==> src/rtl/mod_n_updown_counter_pkg.sv <==
// Shared direction/mode encodings and width helper for the modulo-N counter family.
// Pure constants and a function; no timing or flow control of its own.
package mod_n_updown_counter_pkg;

  localparam logic CNT_UP    = 1'b1;
  localparam logic CNT_DN    = 1'b0;
  localparam logic MODE_WRAP = 1'b0;
  localparam logic MODE_SAT  = 1'b1;

  function automatic int min_width(input int modulus);
    return (modulus <= 2) ? 1 : $clog2(modulus);
  endfunction

endpackage

==> src/rtl/mod_n_updown_counter_step.sv <==
// Combinational next-count for one enabled step: +/-1 with wrap or saturate at 0 and MODULUS-1.
// Zero latency, no flow control; the owner decides whether the step is taken.
module mod_n_step
  import mod_n_updown_counter_pkg::*;
#(
  parameter int MODULUS = 12,
  parameter int WIDTH   = 4
) (
  input  logic [WIDTH-1:0] cur,
  input  logic             up_dn,
  input  logic             sat_mode,
  output logic [WIDTH-1:0] nxt,
  output logic             wrapped
);

  localparam logic [WIDTH:0]   MAX_X = (WIDTH+1)'(MODULUS - 1);
  localparam logic [WIDTH:0]   ONE_X = (WIDTH+1)'(1);
  localparam logic [WIDTH-1:0] MAX_W = WIDTH'(MODULUS - 1);

  logic [WIDTH:0] step_x;
  logic           going_down;
  logic           at_limit;

  assign going_down = (up_dn == CNT_DN);

  // Limit is detected from the widened step (borrow out, or one past the top),
  // so a power-of-two modulus still wraps on the explicit compare.
  always_comb begin
    step_x   = going_down ? ({1'b0, cur} - ONE_X) : ({1'b0, cur} + ONE_X);
    at_limit = going_down ? step_x[WIDTH] : (step_x > MAX_X);
    nxt      = cur;
    wrapped  = 1'b0;
    if (!at_limit) begin
      nxt = step_x[WIDTH-1:0];
    end else if (sat_mode == MODE_WRAP) begin
      nxt     = going_down ? MAX_W : '0;
      wrapped = 1'b1;
    end
  end

endmodule

==> src/rtl/mod_n_updown_counter.sv <==
// Modulo-N up/down counter with clamped parallel load; outputs registered or decoded from the count.
// One-cycle update latency; no backpressure, en gates each step.
module mod_n_updown_counter
  import mod_n_updown_counter_pkg::*;
#(
  parameter int MODULUS   = 12,
  parameter int WIDTH     = $clog2(MODULUS),
  parameter int RESET_VAL = 0
) (
  input  logic             clock,
  input  logic             reset,
  input  logic             en,
  input  logic             up_dn,
  input  logic             sat_mode,
  input  logic             load,
  input  logic [WIDTH-1:0] d_in,
  output logic [WIDTH-1:0] d_out,
  output logic             at_max,
  output logic             at_min,
  output logic             wrap,
  output logic             load_err
);

  if (MODULUS < 2 || MODULUS > 65536) begin : g_bad_modulus
    $error("mod_n_updown_counter: MODULUS must be in 2..65536");
  end
  if (WIDTH < min_width(MODULUS)) begin : g_bad_width
    $error("mod_n_updown_counter: WIDTH too narrow for MODULUS");
  end
  if (RESET_VAL < 0 || RESET_VAL >= MODULUS) begin : g_bad_reset_val
    $error("mod_n_updown_counter: RESET_VAL must be below MODULUS");
  end

  localparam logic [WIDTH-1:0] MAX_W = WIDTH'(MODULUS - 1);
  localparam logic [WIDTH-1:0] RST_W = WIDTH'(RESET_VAL);
  localparam logic [WIDTH:0]   MOD_X = (WIDTH+1)'(MODULUS);

  logic [WIDTH-1:0] cnt_q, cnt_d;
  logic             wrap_q, wrap_d;
  logic             load_err_q, load_err_d;
  logic [WIDTH-1:0] step_nxt;
  logic             step_wrapped;
  logic             in_range;

  mod_n_step #(
    .MODULUS (MODULUS),
    .WIDTH   (WIDTH)
  ) u_step (
    .cur      (cnt_q),
    .up_dn    (up_dn),
    .sat_mode (sat_mode),
    .nxt      (step_nxt),
    .wrapped  (step_wrapped)
  );

  assign in_range = ({1'b0, d_in} < MOD_X);

  // Load beats count; an out-of-range load clamps to the top instead of being dropped.
  always_comb begin
    cnt_d      = cnt_q;
    wrap_d     = 1'b0;
    load_err_d = 1'b0;
    if (load) begin
      cnt_d      = in_range ? d_in : MAX_W;
      load_err_d = !in_range;
    end else if (en) begin
      cnt_d  = step_nxt;
      wrap_d = step_wrapped;
    end
  end

  always_ff @(posedge clock or negedge reset) begin
    if (!reset) begin
      cnt_q      <= RST_W;
      wrap_q     <= 1'b0;
      load_err_q <= 1'b0;
    end else begin
      cnt_q      <= cnt_d;
      wrap_q     <= wrap_d;
      load_err_q <= load_err_d;
    end
  end

  assign d_out    = cnt_q;
  assign at_max   = (cnt_q == MAX_W);
  assign at_min   = (cnt_q == '0);
  assign wrap     = wrap_q;
  assign load_err = load_err_q;

endmodule

==> config.mk <==
export PLATFORM = ihp-sg13g2
export DESIGN_NAME = mod_n_updown_counter
export DESIGN_NICKNAME = d
export VERILOG_FILES = /design/src/rtl/mod_n_updown_counter_pkg.sv /design/src/rtl/mod_n_updown_counter_step.sv /design/src/rtl/mod_n_updown_counter.sv
export SDC_FILE = /design/constraint.sdc
export NUM_CORES = 1
export LEC_CHECK = 0
export BUFFER_PORTS_ARGS = -buffer_cell sg13g2_buf_2
export CORE_AREA = 20 20 83 86
export CTS_CLUSTER_DIAMETER = 200
export CTS_CLUSTER_SIZE = 6
export DETAILED_ROUTE_END_ITERATION = 8
export DIE_AREA = 0 0 103 106
export GPL_TIMING_DRIVEN = 0
export PLACE_DENSITY_LB_ADDON = 0.12
export SYNTH_ARGS = -nofsm -noshare
export SYNTH_HDL_FRONTEND = slang
export SYNTH_SLANG_ARGS = --single-unit
export TNS_END_PERCENT = 10
==> constraint.sdc <==
create_clock -name clock -period 1.2 [get_ports clock]
set_clock_uncertainty 0.05 [all_clocks]
set_input_delay 0.06 -clock clock [delete_from_list [all_inputs] [get_ports clock]]
set_output_delay 0.06 -clock clock [all_outputs]
set_load 0.01 [all_outputs]
[Word-level counts from Yosys, hierarchy flattened]
Cells that the tools add are included.
Storage, ports and cells
  bits in read-only memories: 0
  input bits: 10
  bits in writable memories: 0
  output and inout port bits: 8
  memories kept: 0
  word-level logic and storage cells: 26
  bits in latches: 0
  register bits: 6
Cells by class
  add/sub/neg operators: 2
  magnitude comparators: 2
  mux-type cells: 13
  bitwise operators: 0
  div/mod/pow operators: 0
  multiply operators: 0
  equality and inequality tests: 2
  shift-type cells: 0
  reductions and logical operators: 4
Operators with widths (count)
  4-bit 2-to-1 mux: 6
  1-bit 2-to-1 mux: 6
  4-bit by 1-bit adder with 5-bit output, second input constant: 1
  5-bit by 4-bit > comparator with 1-bit output, second input constant: 1
  5-bit 2-to-1 mux: 1
  4-bit by 1-bit subtractor with 5-bit output, second input constant: 1
  4-bit equality test, second input constant: 1
  4-bit logical NOT: 1
  4-bit < comparator, second input constant: 1
  3-bit inequality test, second input constant: 1
  2-bit AND reduction: 1
  2-bit nonzero test: 1
  1-bit logical NOT: 1

[Longest topological paths before layout]
Gate-level depths: netlist of run 1.
  depth in word-level cells: 7
  gate-level depth with buffers: 5
  gate-level depth less buffers: 4

[By module]
Synthesis of run 1 repeated with hierarchy kept, for this count alone.
Unflattened totals
  cell total of the unflattened synthesis: 72
  area, all modules: 1046.8 sq um
Modules (own cells, without submodules)
  mod_n_updown_counter: cells an instance 23, times used 1, area each 531.6 sq um, seq. area each 293.9 sq um
  mod_n_step: cells an instance 49, times used 1, area each 515.2 sq um, seq. area each 0.0 sq um

[Worst setup path after synthesis of run 1]
OpenSTA, ideal clock, no wires.
  path type: flip-flop to flip-flop
  from: register cnt_q[1], in the netlist d_out[1]
  to: register cnt_q[3], in the netlist d_out[3]
  path slack: 0.086 ns
  data required time: 1.012 ns
  stages on the path, launching flop included: 6
  library setup time: 0.138 ns
  path buffers: 1
  clock period less this slack: 1.114 ns
  arrival: 0.926 ns
  path through: dfrbpq_1 > buf_8 > nor4_2 > nand3_1 > and3_1 > a221oi_1
Between the ends
  longest elaborated chain between the ends: 7
  elaborated cells on any way between the ends: 10
  classes of those cells: add/sub (2); order compare (1); eq/ne (1); mux (5); reduce/logical (1)
RTL lines
  start: declaration: line mod_n_updown_counter.sv:38  | logic [WIDTH-1:0] cnt_q, cnt_d;
  start signal: assignment: line mod_n_updown_counter.sv:78  | cnt_q <= cnt_d;
  4-bit by 1-bit subtractor with 5-bit output or 4-bit by 1-bit adder with 5-bit output (tied branches): line mod_n_updown_counter_step.sv:29  | step_x = going_down ? ({1'b0, cur} - ONE_X) : ({1'b0, cur} + ONE_X);
  5-bit 2-to-1 mux *: line mod_n_updown_counter_step.sv:29
  5-bit by 4-bit > comparator with 1-bit output: line mod_n_updown_counter_step.sv:30  | at_limit = going_down ? step_x[WIDTH] : (step_x > MAX_X);
  1-bit 2-to-1 mux: line mod_n_updown_counter_step.sv:30
  4-bit 2-to-1 mux: line mod_n_updown_counter_step.sv:33  | if (!at_limit) begin
  4-bit 2-to-1 mux: line mod_n_updown_counter.sv:66  | end else if (en) begin
  4-bit 2-to-1 mux: line mod_n_updown_counter.sv:63  | if (load) begin
Mark *: on every way between the ends. The rest lies on a longest branch, timed or not. The select of a mux whose other input is x is not followed.
A chain may end at the register's enable or synchronous reset.

[Worst setup path in the final report of run 1]
  from: register cnt_q[0], in the netlist d_out[0]
  to: register cnt_q[2], in the netlist d_out[2]
Same word-level chain as after synthesis.

==> run summary, run 1 <==
Status -> completed
Congestion Overflow GR -> 0
Static leakage -> 158 nW
Yosys warning count -> 1
Clock share of power -> 13.9%
# fillers -> 274
Final Cell Area -> 0.00129 sq mm
Dpl cell area -> 0.00116 sq mm
CTS clock-pin slew for the worst setup and hold paths -> 0.04 ns
N_taps -> 0
Metal4 wire length -> 37 microns
Hold Path Stages -> 2
Startpoint Class -> flop
Peak VDD IR -> 2.81 mV
Final ANT Viol Nets -> 0
Mux cell area share after synthesis -> 1.88%
DR vias/cell -> 5.72
Area Growth Syn to Fin -> 33.8%
Worst r2r src -> d_out[0]
Flop pwr share -> 47.6%
Clock Path Buffers -> 2
Slew HR -> 93.6%
CP max FO -> 8
IO Pins -> 18
TritonCTS Buffers -> 3
Site Rows -> 16
Sw frac -> 26.2%
Metal3 Wirelength -> 968 microns
Hold path start -> sat_mode
TNS Setup -> 0 ns
Synthesized Nets -> 81
Vias post-DR -> 595
Initial antenna violation count -> 0
Root buffer cell -> buf_2
Vias in the first global route -> 621
Int Pwr -> 478 uW
Die Span Y -> 106 microns
Power, Total -> 648 uW
Type of the worst setup path -> flop to flop
Post-synthesis simple-gate area fraction -> 35.1%
Worst R2R Setup Slack -> 0.1 ns
Clock sinks -> 6
Largest net degree at the start of global routing -> 9
Share of cells above drive strength 1 -> 33.7%
Synthesized cell area -> 967 sq um
CTS tree -> built
Endpoints failing hold -> 0
Xor and xnor area share after synthesis -> 1.50%
Commonest non-fill, non-tap cell in the layout -> buf_2
I/O Buffers -> 16
Slew @ Worst Pin -> 0.161 ns
Routed WL -> 2370 microns
Switch Pwr -> 170 uW
Data required time at the worst endpoint -> 1.14 ns
Comb power frac -> 38.5%
Worst Hold Endpoint -> wrap
First-pass GRT wire length -> 3830 microns
Max-slew violation total from the final report -> 0
Worst r2r path cells -> 6
First-pass DRT Iterations -> 4
Final GP Congestion -> 0.478
WL per Instance -> 22.8 microns
CP Capture Type -> flop
DP HPWL -> 1930 microns
Hold_buf cts -> 0
Die X -> 103 microns
Metal2 Routed Length -> 1360 microns
Synth Register Bits -> 6
DRC Markers -> 0
Largest family of logic cells by synthesized area -> simple AND/OR/NAND/NOR gates
Pins over their fanout limit -> 0
Most frequent cells in the layout -> 23 x buf_2, 12 x buf_1, 7 x nor2_1
Starting density of the core -> 25.6%
GRT Overall Usage -> 3.17%
Avg Inst Size Synth -> 13.6 sq um
Pwr dens -> 501 mW/mm^2
Hold WC Path Type -> input pin to flop
Post-layout minimum cycle time -> 1.10 ns
Clock Latency Late Sink -> 0.14 ns
Final nets -> 116
RSZ-0062 raised after global routing -> no
Setup violators final -> 0
Post-Syn Instances -> 71
Arrival @ worst endpoint -> 1.04 ns
Critical R2R Capture -> d_out[2]
FMAX -> 0.908 GHz
H-tree Lvls -> 1
Core Area -> 0.00377 sq mm
Die area -> 0.0109 sq mm
Max Cap Viol -> 0
Crit share post-route -> 91.7%
Seq/Total Area, Yosys -> 30.4%
Diode count -> 0
1st-iter DRT viols -> 49
Post-synth cell types -> 26
Area fraction in compound gates after synthesis -> 20.8%
-- synth_stat cells --
| master | count | share of area (%) |
|---|---|---|
| nand3_1 | 3 | 2.8 |
| nand3b_1 | 1 | 1.3 |
| nor4_2 | 1 | 2.3 |
| a221oi_1 | 6 | 9.0 |
| and4_2 | 1 | 1.7 |
| a21o_1 | 1 | 1.3 |
| or3_2 | 1 | 1.5 |
| nor3_1 | 1 | 0.94 |
| xor2_1 | 1 | 1.5 |
| buf_2 | 1 | 0.94 |
| nor2b_1 | 1 | 0.94 |
| and2_1 | 4 | 3.8 |
| and3_1 | 3 | 3.9 |
| or2_2 | 1 | 1.1 |
| inv_1 | 4 | 2.3 |
| mux2_1 | 1 | 1.9 |
| nor4_1 | 1 | 1.1 |
| o21ai_1 | 4 | 3.8 |
| nand2_1 | 5 | 3.8 |
| nor2_1 | 7 | 5.3 |
| nand2b_1 | 5 | 4.7 |
| buf_8 | 2 | 4.9 |
| buf_1 | 3 | 2.3 |
| a21oi_1 | 6 | 5.6 |
| a22oi_1 | 1 | 1.1 |
| dfrbpq_1 | 6 | 30 |
-- registers in the layout (all words and copies together), names as in the netlist --
| name | count |
|---|---|
| wrap | 1 |
| load_err | 1 |
| d_out | 4 |
-- through the flow --
stage	hold slack (ns)	std cells	util, %	setup WS, ns
finish	0.0175	104	34.3	0.0992
CTS	0.0146	99	32.2	0.00694
detailed placement	0.166	93	30.6	-0.151
global route	0.0232	104	34.3	0.0128
global placement	0.169	87	29.5	-0.0236
floorplan	0.0714	71	-	0.0861
-- power by group through the flow --
stage          logic (mW)  clock network (mW)  registers [mW]
6_report            0.249              0.0901           0.308
3_5_place_dp        0.216                   0           0.306
5_1_grt             0.276              0.0996           0.310
2_1_floorplan       0.136                   0           0.310
4_1_cts             0.221              0.0931           0.303
3_3_place_gp        0.209                   0           0.305
-- routing by layer --
metal   GRT usage, %  vias to the layer above  part of all wire (%)
Metal1             -                      324                     -
Metal3          4.64                        8                    41
Metal4             0                        0                   1.6
Metal2          8.64                      263                    58
Metal5             0                        -                     0
-- logic make-up (layout without fill, tap and decap cells) --
group / count (synthesis) / after routing
mux: 1 / 1
flops: 6 / 6
simple gates: 35 / 35
buf+inv: 10 / 43
compound gates: 18 / 18
xor+xnor: 1 / 1
-- critical path, stage by stage, from the launching register on --
cell	delay, ns
dfrbpq_2	0.20
buf_2	0.09
buf_4	0.11
a21o_1	0.14
a21oi_2	0.11
and2_2	0.12
a221oi_1	0.13
-- worst max-delay path by stage --
| stage | from | end | slack [ns] |
|---|---|---|---|
| after detailed placement | d_out[1] | d_out[2] | -0.15 |
| after CTS | d_out[1] | d_out[2] | 0.007 |
| after global placement | d_out[1] | d_out[2] | -0.02 |
| after floorplan | d_out[1] | d_out[3] | 0.09 |
| after global routing | d_out[3] | d_out[2] | 0.01 |
| final | d_out[0] | d_out[2] | 0.1 |
-- final cells by class --
type / count / area, sq um / area share [%]
multi-input combinational: 55 / 581 / 44.9
timing repair buffer: 31 / 310 / 24.0
sequential: 6 / 298 / 23.0
buffer: 5 / 56.2 / 4.35
clock buffer: 3 / 27.2 / 2.10
inverter: 4 / 21.8 / 1.68
-- timing repair --
item	CTS	global route
setup buffers	3	6
resized for setup	3	11
pin swaps	2	7
endpoints found under the setup margin	4	4
No activity file was read; power rests on OpenSTA's default activity.
==> run 2, diff against run 1 <==
--- a/config.mk
+++ b/config.mk
@@ -6,6 +6,8 @@
 export NUM_CORES = 1
 export LEC_CHECK = 0
 export BUFFER_PORTS_ARGS = -buffer_cell sg13g2_buf_2
+export CELL_PAD_IN_SITES_DETAIL_PLACEMENT = 1
+export CELL_PAD_IN_SITES_GLOBAL_PLACEMENT = 2
 export CORE_AREA = 20 20 83 86
 export CTS_CLUSTER_DIAMETER = 200
 export CTS_CLUSTER_SIZE = 6
==> run 2 against run 1 <==
Net effect: hold slack better by 0.011 ns; power rose by 0.92%; routed wire length increased by 5.7%; utilization decreased by 0.24 points; clock-buffer cell count stayed put; largest power group unchanged.
==> run summary, run 2 (synthesized netlist as in run 1, its figures left out) <==
Worst r2r path cells -> 5
Starting density of the core -> 25.6%
Data required time at the worst endpoint -> 1.15 ns
Vias in the first global route -> 652
Pins over their fanout limit -> 0
Max FFs per register -> 4
Area Growth Syn to Fin -> 32.8%
Most frequent cells in the layout -> 21 x buf_2, 10 x buf_1, 7 x nor2_1
Slew @ Worst Pin -> 0.170 ns
DP HPWL -> 2030 microns
WL per Instance -> 25.0 microns
TritonCTS Buffers -> 3
FMAX -> 0.901 GHz
Startpoint Class -> flop
Worst R2R Setup Slack -> 0.09 ns
CP Capture Type -> flop
Arrival @ worst endpoint -> 1.06 ns
Largest net degree at the start of global routing -> 9
Peak VDD IR -> 1.15 mV
Diode count -> 0
TNS Setup -> 0 ns
Clock Latency Late Sink -> 0.14 ns
IO Pins -> 18
Max-slew violation total from the final report -> 0
Final ANT Viol Nets -> 0
I/O Buffers -> 16
Type of the worst setup path -> flop to flop
Vias post-DR -> 601
Hold path start -> sat_mode
Metal4 wire length -> 5 microns
Clock Path Buffers -> 2
Hold_buf cts -> 0
Metal2 Routed Length -> 1420 microns
Post-route setup slack -> 0.0899 ns
DP Worst Slack -> -0.170 ns
Endpoints failing hold -> 0
Crit share post-route -> 92.5%
H-tree Lvls -> 1
CP max FO -> 8
DR vias/cell -> 6.01
Core Area -> 0.00377 sq mm
First-pass GRT wire length -> 4050 microns
First-pass DRT Iterations -> 4
Die X -> 103 microns
Hold Path Stages -> 2
Metal3 Wirelength -> 1080 microns
RSZ-0062 raised after global routing -> yes
Die Span Y -> 106 microns
Worst r2r src -> d_out[1]
Critical R2R Capture -> d_out[1]
Max Cap Viol -> 0
DRC Markers -> 0
1st-iter DRT viols -> 32
# fillers -> 293
N_taps -> 0
Routed WL -> 2500 microns
Static leakage -> 152 nW
Hold WC Path Type -> input pin to flop
Post-layout minimum cycle time -> 1.11 ns
Setup violators final -> 0
GRT Overall Usage -> 3.29%
Final GP Congestion -> 0.478
Site Rows -> 16
Root buffer cell -> buf_2
CTS tree -> built
Worst Hold Endpoint -> wrap
Die area -> 0.0109 sq mm
Share of cells above drive strength 1 -> 34.0%
Congestion Overflow GR -> 0
Pwr dens -> 509 mW/mm^2
Final nets -> 112
Commonest non-fill, non-tap cell in the layout -> buf_2
Clock sinks -> 6
CTS clock-pin slew for the worst setup and hold paths -> 0.04 ns
Top layer in use -> Metal4
Slew HR -> 93.2%
Initial antenna violation count -> 0
Status -> completed
-- run 2: how the worst max path moves through the flow --
stage | from | end | slack, ns | cells after the start
finish | d_out[1] | d_out[1] | 0.09 | 5
CTS | d_out[2] | d_out[2] | 0.01 | 6
global route | d_out[1] | d_out[1] | -0.02 | 5
floorplan | d_out[1] | d_out[3] | 0.09 | 5
global placement | d_out[1] | d_out[2] | -0.02 | 5
detailed placement | d_out[1] | d_out[2] | -0.17 | 6
-- run 2: what timing repair did --
action | CTS | global route
setup buffers | 2 | 4
pin swaps | 2 | 10
setup endpoints to repair | 5 | 5
gates resized for setup | 4 | 14
-- run 2: cell type report --
cell class / count / area [sq um] / area share [%]
plain buffers: 4 / 32.7 / 2.54
clock buffers: 3 / 27.2 / 2.12
repair buffers: 28 / 323 / 25.1
flip-flops and latches: 6 / 299 / 23.3
multi-input cells: 55 / 581 / 45.2
inverters: 4 / 21.8 / 1.69
-- run 2: where the power goes --
part	internal (mW)	switching [mW]
Combinational	0.136	0.111
Clock	0.0490	0.0423
Sequential	0.297	0.0182
Total	0.482	0.172
-- run 2: routing by layer --
layer | vias to the layer above | GRT usage (%)
Metal3 | 2 | 4.87
Metal2 | 283 | 8.92
Metal1 | 316 | -
Metal4 | 0 | 0
Metal5 | - | 0
-- run 2: per-stage QoR --
| stage | std cells | hold slack [ns] | utilization [%] | power (mW) | area, sq um |
|---|---|---|---|---|---|
| final | 100 | 0.0285 | 34.0 | 0.654 | 1280 |
| after global routing | 100 | 0.0287 | 34.0 | 0.696 | 1280 |
| after CTS | 98 | 0.0270 | 32.0 | 0.623 | 1210 |
| after detailed placement | 93 | 0.180 | 30.6 | 0.524 | 1160 |
| after global placement | 87 | 0.177 | 29.5 | 0.516 | 1110 |
| after floorplan | 71 | 0.0714 | - | 0.446 | 967 |
-- run 2: critical path: stages, from the launching register on --
cell      delay (ns)
dfrbpq_2        0.22
buf_16          0.09
nor4_2          0.14
nand3_1         0.18
and2_2          0.15
a221oi_1        0.15
==> run 3, diff against run 2 <==
--- a/config.mk
+++ b/config.mk
@@ -14,6 +14,7 @@
 export DETAILED_ROUTE_END_ITERATION = 8
 export DIE_AREA = 0 0 103 106
 export GPL_TIMING_DRIVEN = 0
+export MAX_ROUTING_LAYER = Metal4
 export PLACE_DENSITY_LB_ADDON = 0.12
 export SYNTH_ARGS = -nofsm -noshare
 export SYNTH_HDL_FRONTEND = slang
==> run 3 against run 2 <==
Net effect: clock power is essentially flat; hold slack gained 0.0020 ns; critical path depth grew 1; setup slack lost 0.0060 ns; first-iteration DRC count grew 6.3%; die area is the same; cell count is the same; sequential power is essentially flat; clock-buffer cell count is the same; non-clock buffer count is the same; sequential share of layout area is the same; global-route usage grew 1.3 points; highest routed layer unchanged.
==> run summary, run 3 (synthesized netlist as in run 1, its figures left out) <==
Metal4 wire length -> 7 microns
Worst R2R Setup Slack -> 0.08 ns
TritonCTS Buffers -> 3
Clock Latency Late Sink -> 0.14 ns
Hold_buf cts -> 0
Static leakage -> 152 nW
N_taps -> 0
Largest net degree at the start of global routing -> 9
Metal2 Routed Length -> 1410 microns
DRC Markers -> 0
Final nets -> 112
GRT Overall Usage -> 4.63%
Max-slew violation total from the final report -> 0
DR vias/cell -> 6.04
IO Pins -> 18
Pins over their fanout limit -> 0
Slew @ Worst Pin -> 0.177 ns
DP HPWL -> 2030 microns
Congestion Overflow GR -> 0
Final ANT Viol Nets -> 0
CTS tree -> built
Arrival @ worst endpoint -> 1.07 ns
CP max FO -> 8
1st-iter DRT viols -> 34
CTS clock-pin slew for the worst setup and hold paths -> 0.04 ns
Max FFs per register -> 4
H-tree Lvls -> 1
Max Cap Viol -> 0
Die X -> 103 microns
Post-layout minimum cycle time -> 1.12 ns
Peak VDD IR -> 1.15 mV
Data required time at the worst endpoint -> 1.15 ns
Die Span Y -> 106 microns
RSZ-0062 raised after global routing -> yes
Initial antenna violation count -> 0
Endpoints failing hold -> 0
Routed WL -> 2510 microns
Metal3 Wirelength -> 1090 microns
Vias in the first global route -> 659
CP max stage delay -> 0.20 ns
Root buffer cell -> buf_2
Worst path slowest cell -> dfrbpq_2
Core Area -> 0.00377 sq mm
Die area -> 0.0109 sq mm
Clock sinks -> 6
First-pass DRT Iterations -> 4
Share of cells above drive strength 1 -> 34.0%
Pwr dens -> 508 mW/mm^2
I/O Buffers -> 16
Starting density of the core -> 25.6%
Setup violators final -> 0
FMAX -> 0.896 GHz
Status -> completed
Utilization after layout -> 34.0%
Startpoint Class -> flop
Area Growth Syn to Fin -> 32.8%
Crit share post-route -> 93.0%
Final hold slack -> 0.0305 ns
Commonest non-fill, non-tap cell in the layout -> buf_2
Buf/Inv on CP -> 2
Slew HR -> 92.9%
Site Rows -> 16
Most frequent cells in the layout -> 21 x buf_2, 10 x buf_1, 7 x nor2_1
Vias post-DR -> 604
Diode count -> 0
Crit path max-delay family -> compound AO/OA/AOI/OAI gates
Power, Total -> 653 uW
CP Capture Type -> flop
First-pass GRT wire length -> 4050 microns
Final GP Congestion -> 0.587
Clock Path Buffers -> 2
WL per Instance -> 25.1 microns
Type of the worst setup path -> flop to flop
Crit path cell chain -> buf_2 > buf_4 > a21o_1 > a21oi_2 > and2_2 > a221oi_1
Hold WC Path Type -> input pin to flop
==> run 3: cell counts in the layout (fill, tap and decap cells not counted) <==
Identical to the previous run, type by type.
==> run 3: through the flow <==
stage	TNS, ns	instances	instance area, sq um	setup slack (ns)
after floorplan	0	71	967	0.0861
after global placement	-0.0207	87	1110	-0.0190
after detailed placement	-0.654	93	1160	-0.170
after CTS	0	98	1210	0.0115
after global routing	-0.0153	100	1280	-0.0153
final	0	100	1280	0.0839
==> run 3: cell type report <==
class / count / area, sq um
Multi-Input combinational cell: 55 / 581
Buffer: 4 / 32.7
Inverter: 4 / 21.8
Clock buffer: 3 / 27.2
Fill cell: 293 / 2490
Sequential cell: 6 / 299
Timing Repair Buffer: 28 / 323
==> run 3: path summary, 6_finish.rpt <==
kind                       startpoint        to  cells after the start
setup / recovery             d_out[0]  d_out[1]                      6
hold / removal               sat_mode      wrap                      2
setup reg to reg             d_out[0]  d_out[1]                      6
hold reg to reg              d_out[3]  d_out[3]                      3
max in group asynchronous       reset  load_err                      1
min in group asynchronous       reset  d_out[1]                      1
==> run 3: power breakdown <==
group | switching (mW) | internal [mW] | total (mW)
Clock | 0.0424 | 0.0490 | 0.0915
Sequential | 0.0182 | 0.297 | 0.316
Combinational | 0.110 | 0.136 | 0.246
Total | 0.171 | 0.482 | 0.653
==> run 3: routing by layer <==
| metal | GRT usage (%) | up-vias | part of all wire, % |
|---|---|---|---|
| Metal5 | - | - | 0 |
| Metal2 | 8.92 | 285 | 56 |
| Metal3 | 4.87 | 4 | 44 |
| Metal1 | - | 315 | - |
| Metal4 | 0 | 0 | 0.28 |
==> run 3: what timing repair did <==
action	CTS	global route
gates resized for setup	4	14
pin swaps	2	10
setup endpoints to repair	5	5
hold endpoints to repair	0	0
setup buffers	2	4
==> run 3: worst reg2reg max path: cells and delay by family (launching register included) <==
kind	cells	stage delay (ns)
AND/OR/NAND/NOR	1	0.12
flip-flops	1	0.20
AO/OA/AOI/OAI	3	0.40
buffers and inverters	2	0.20
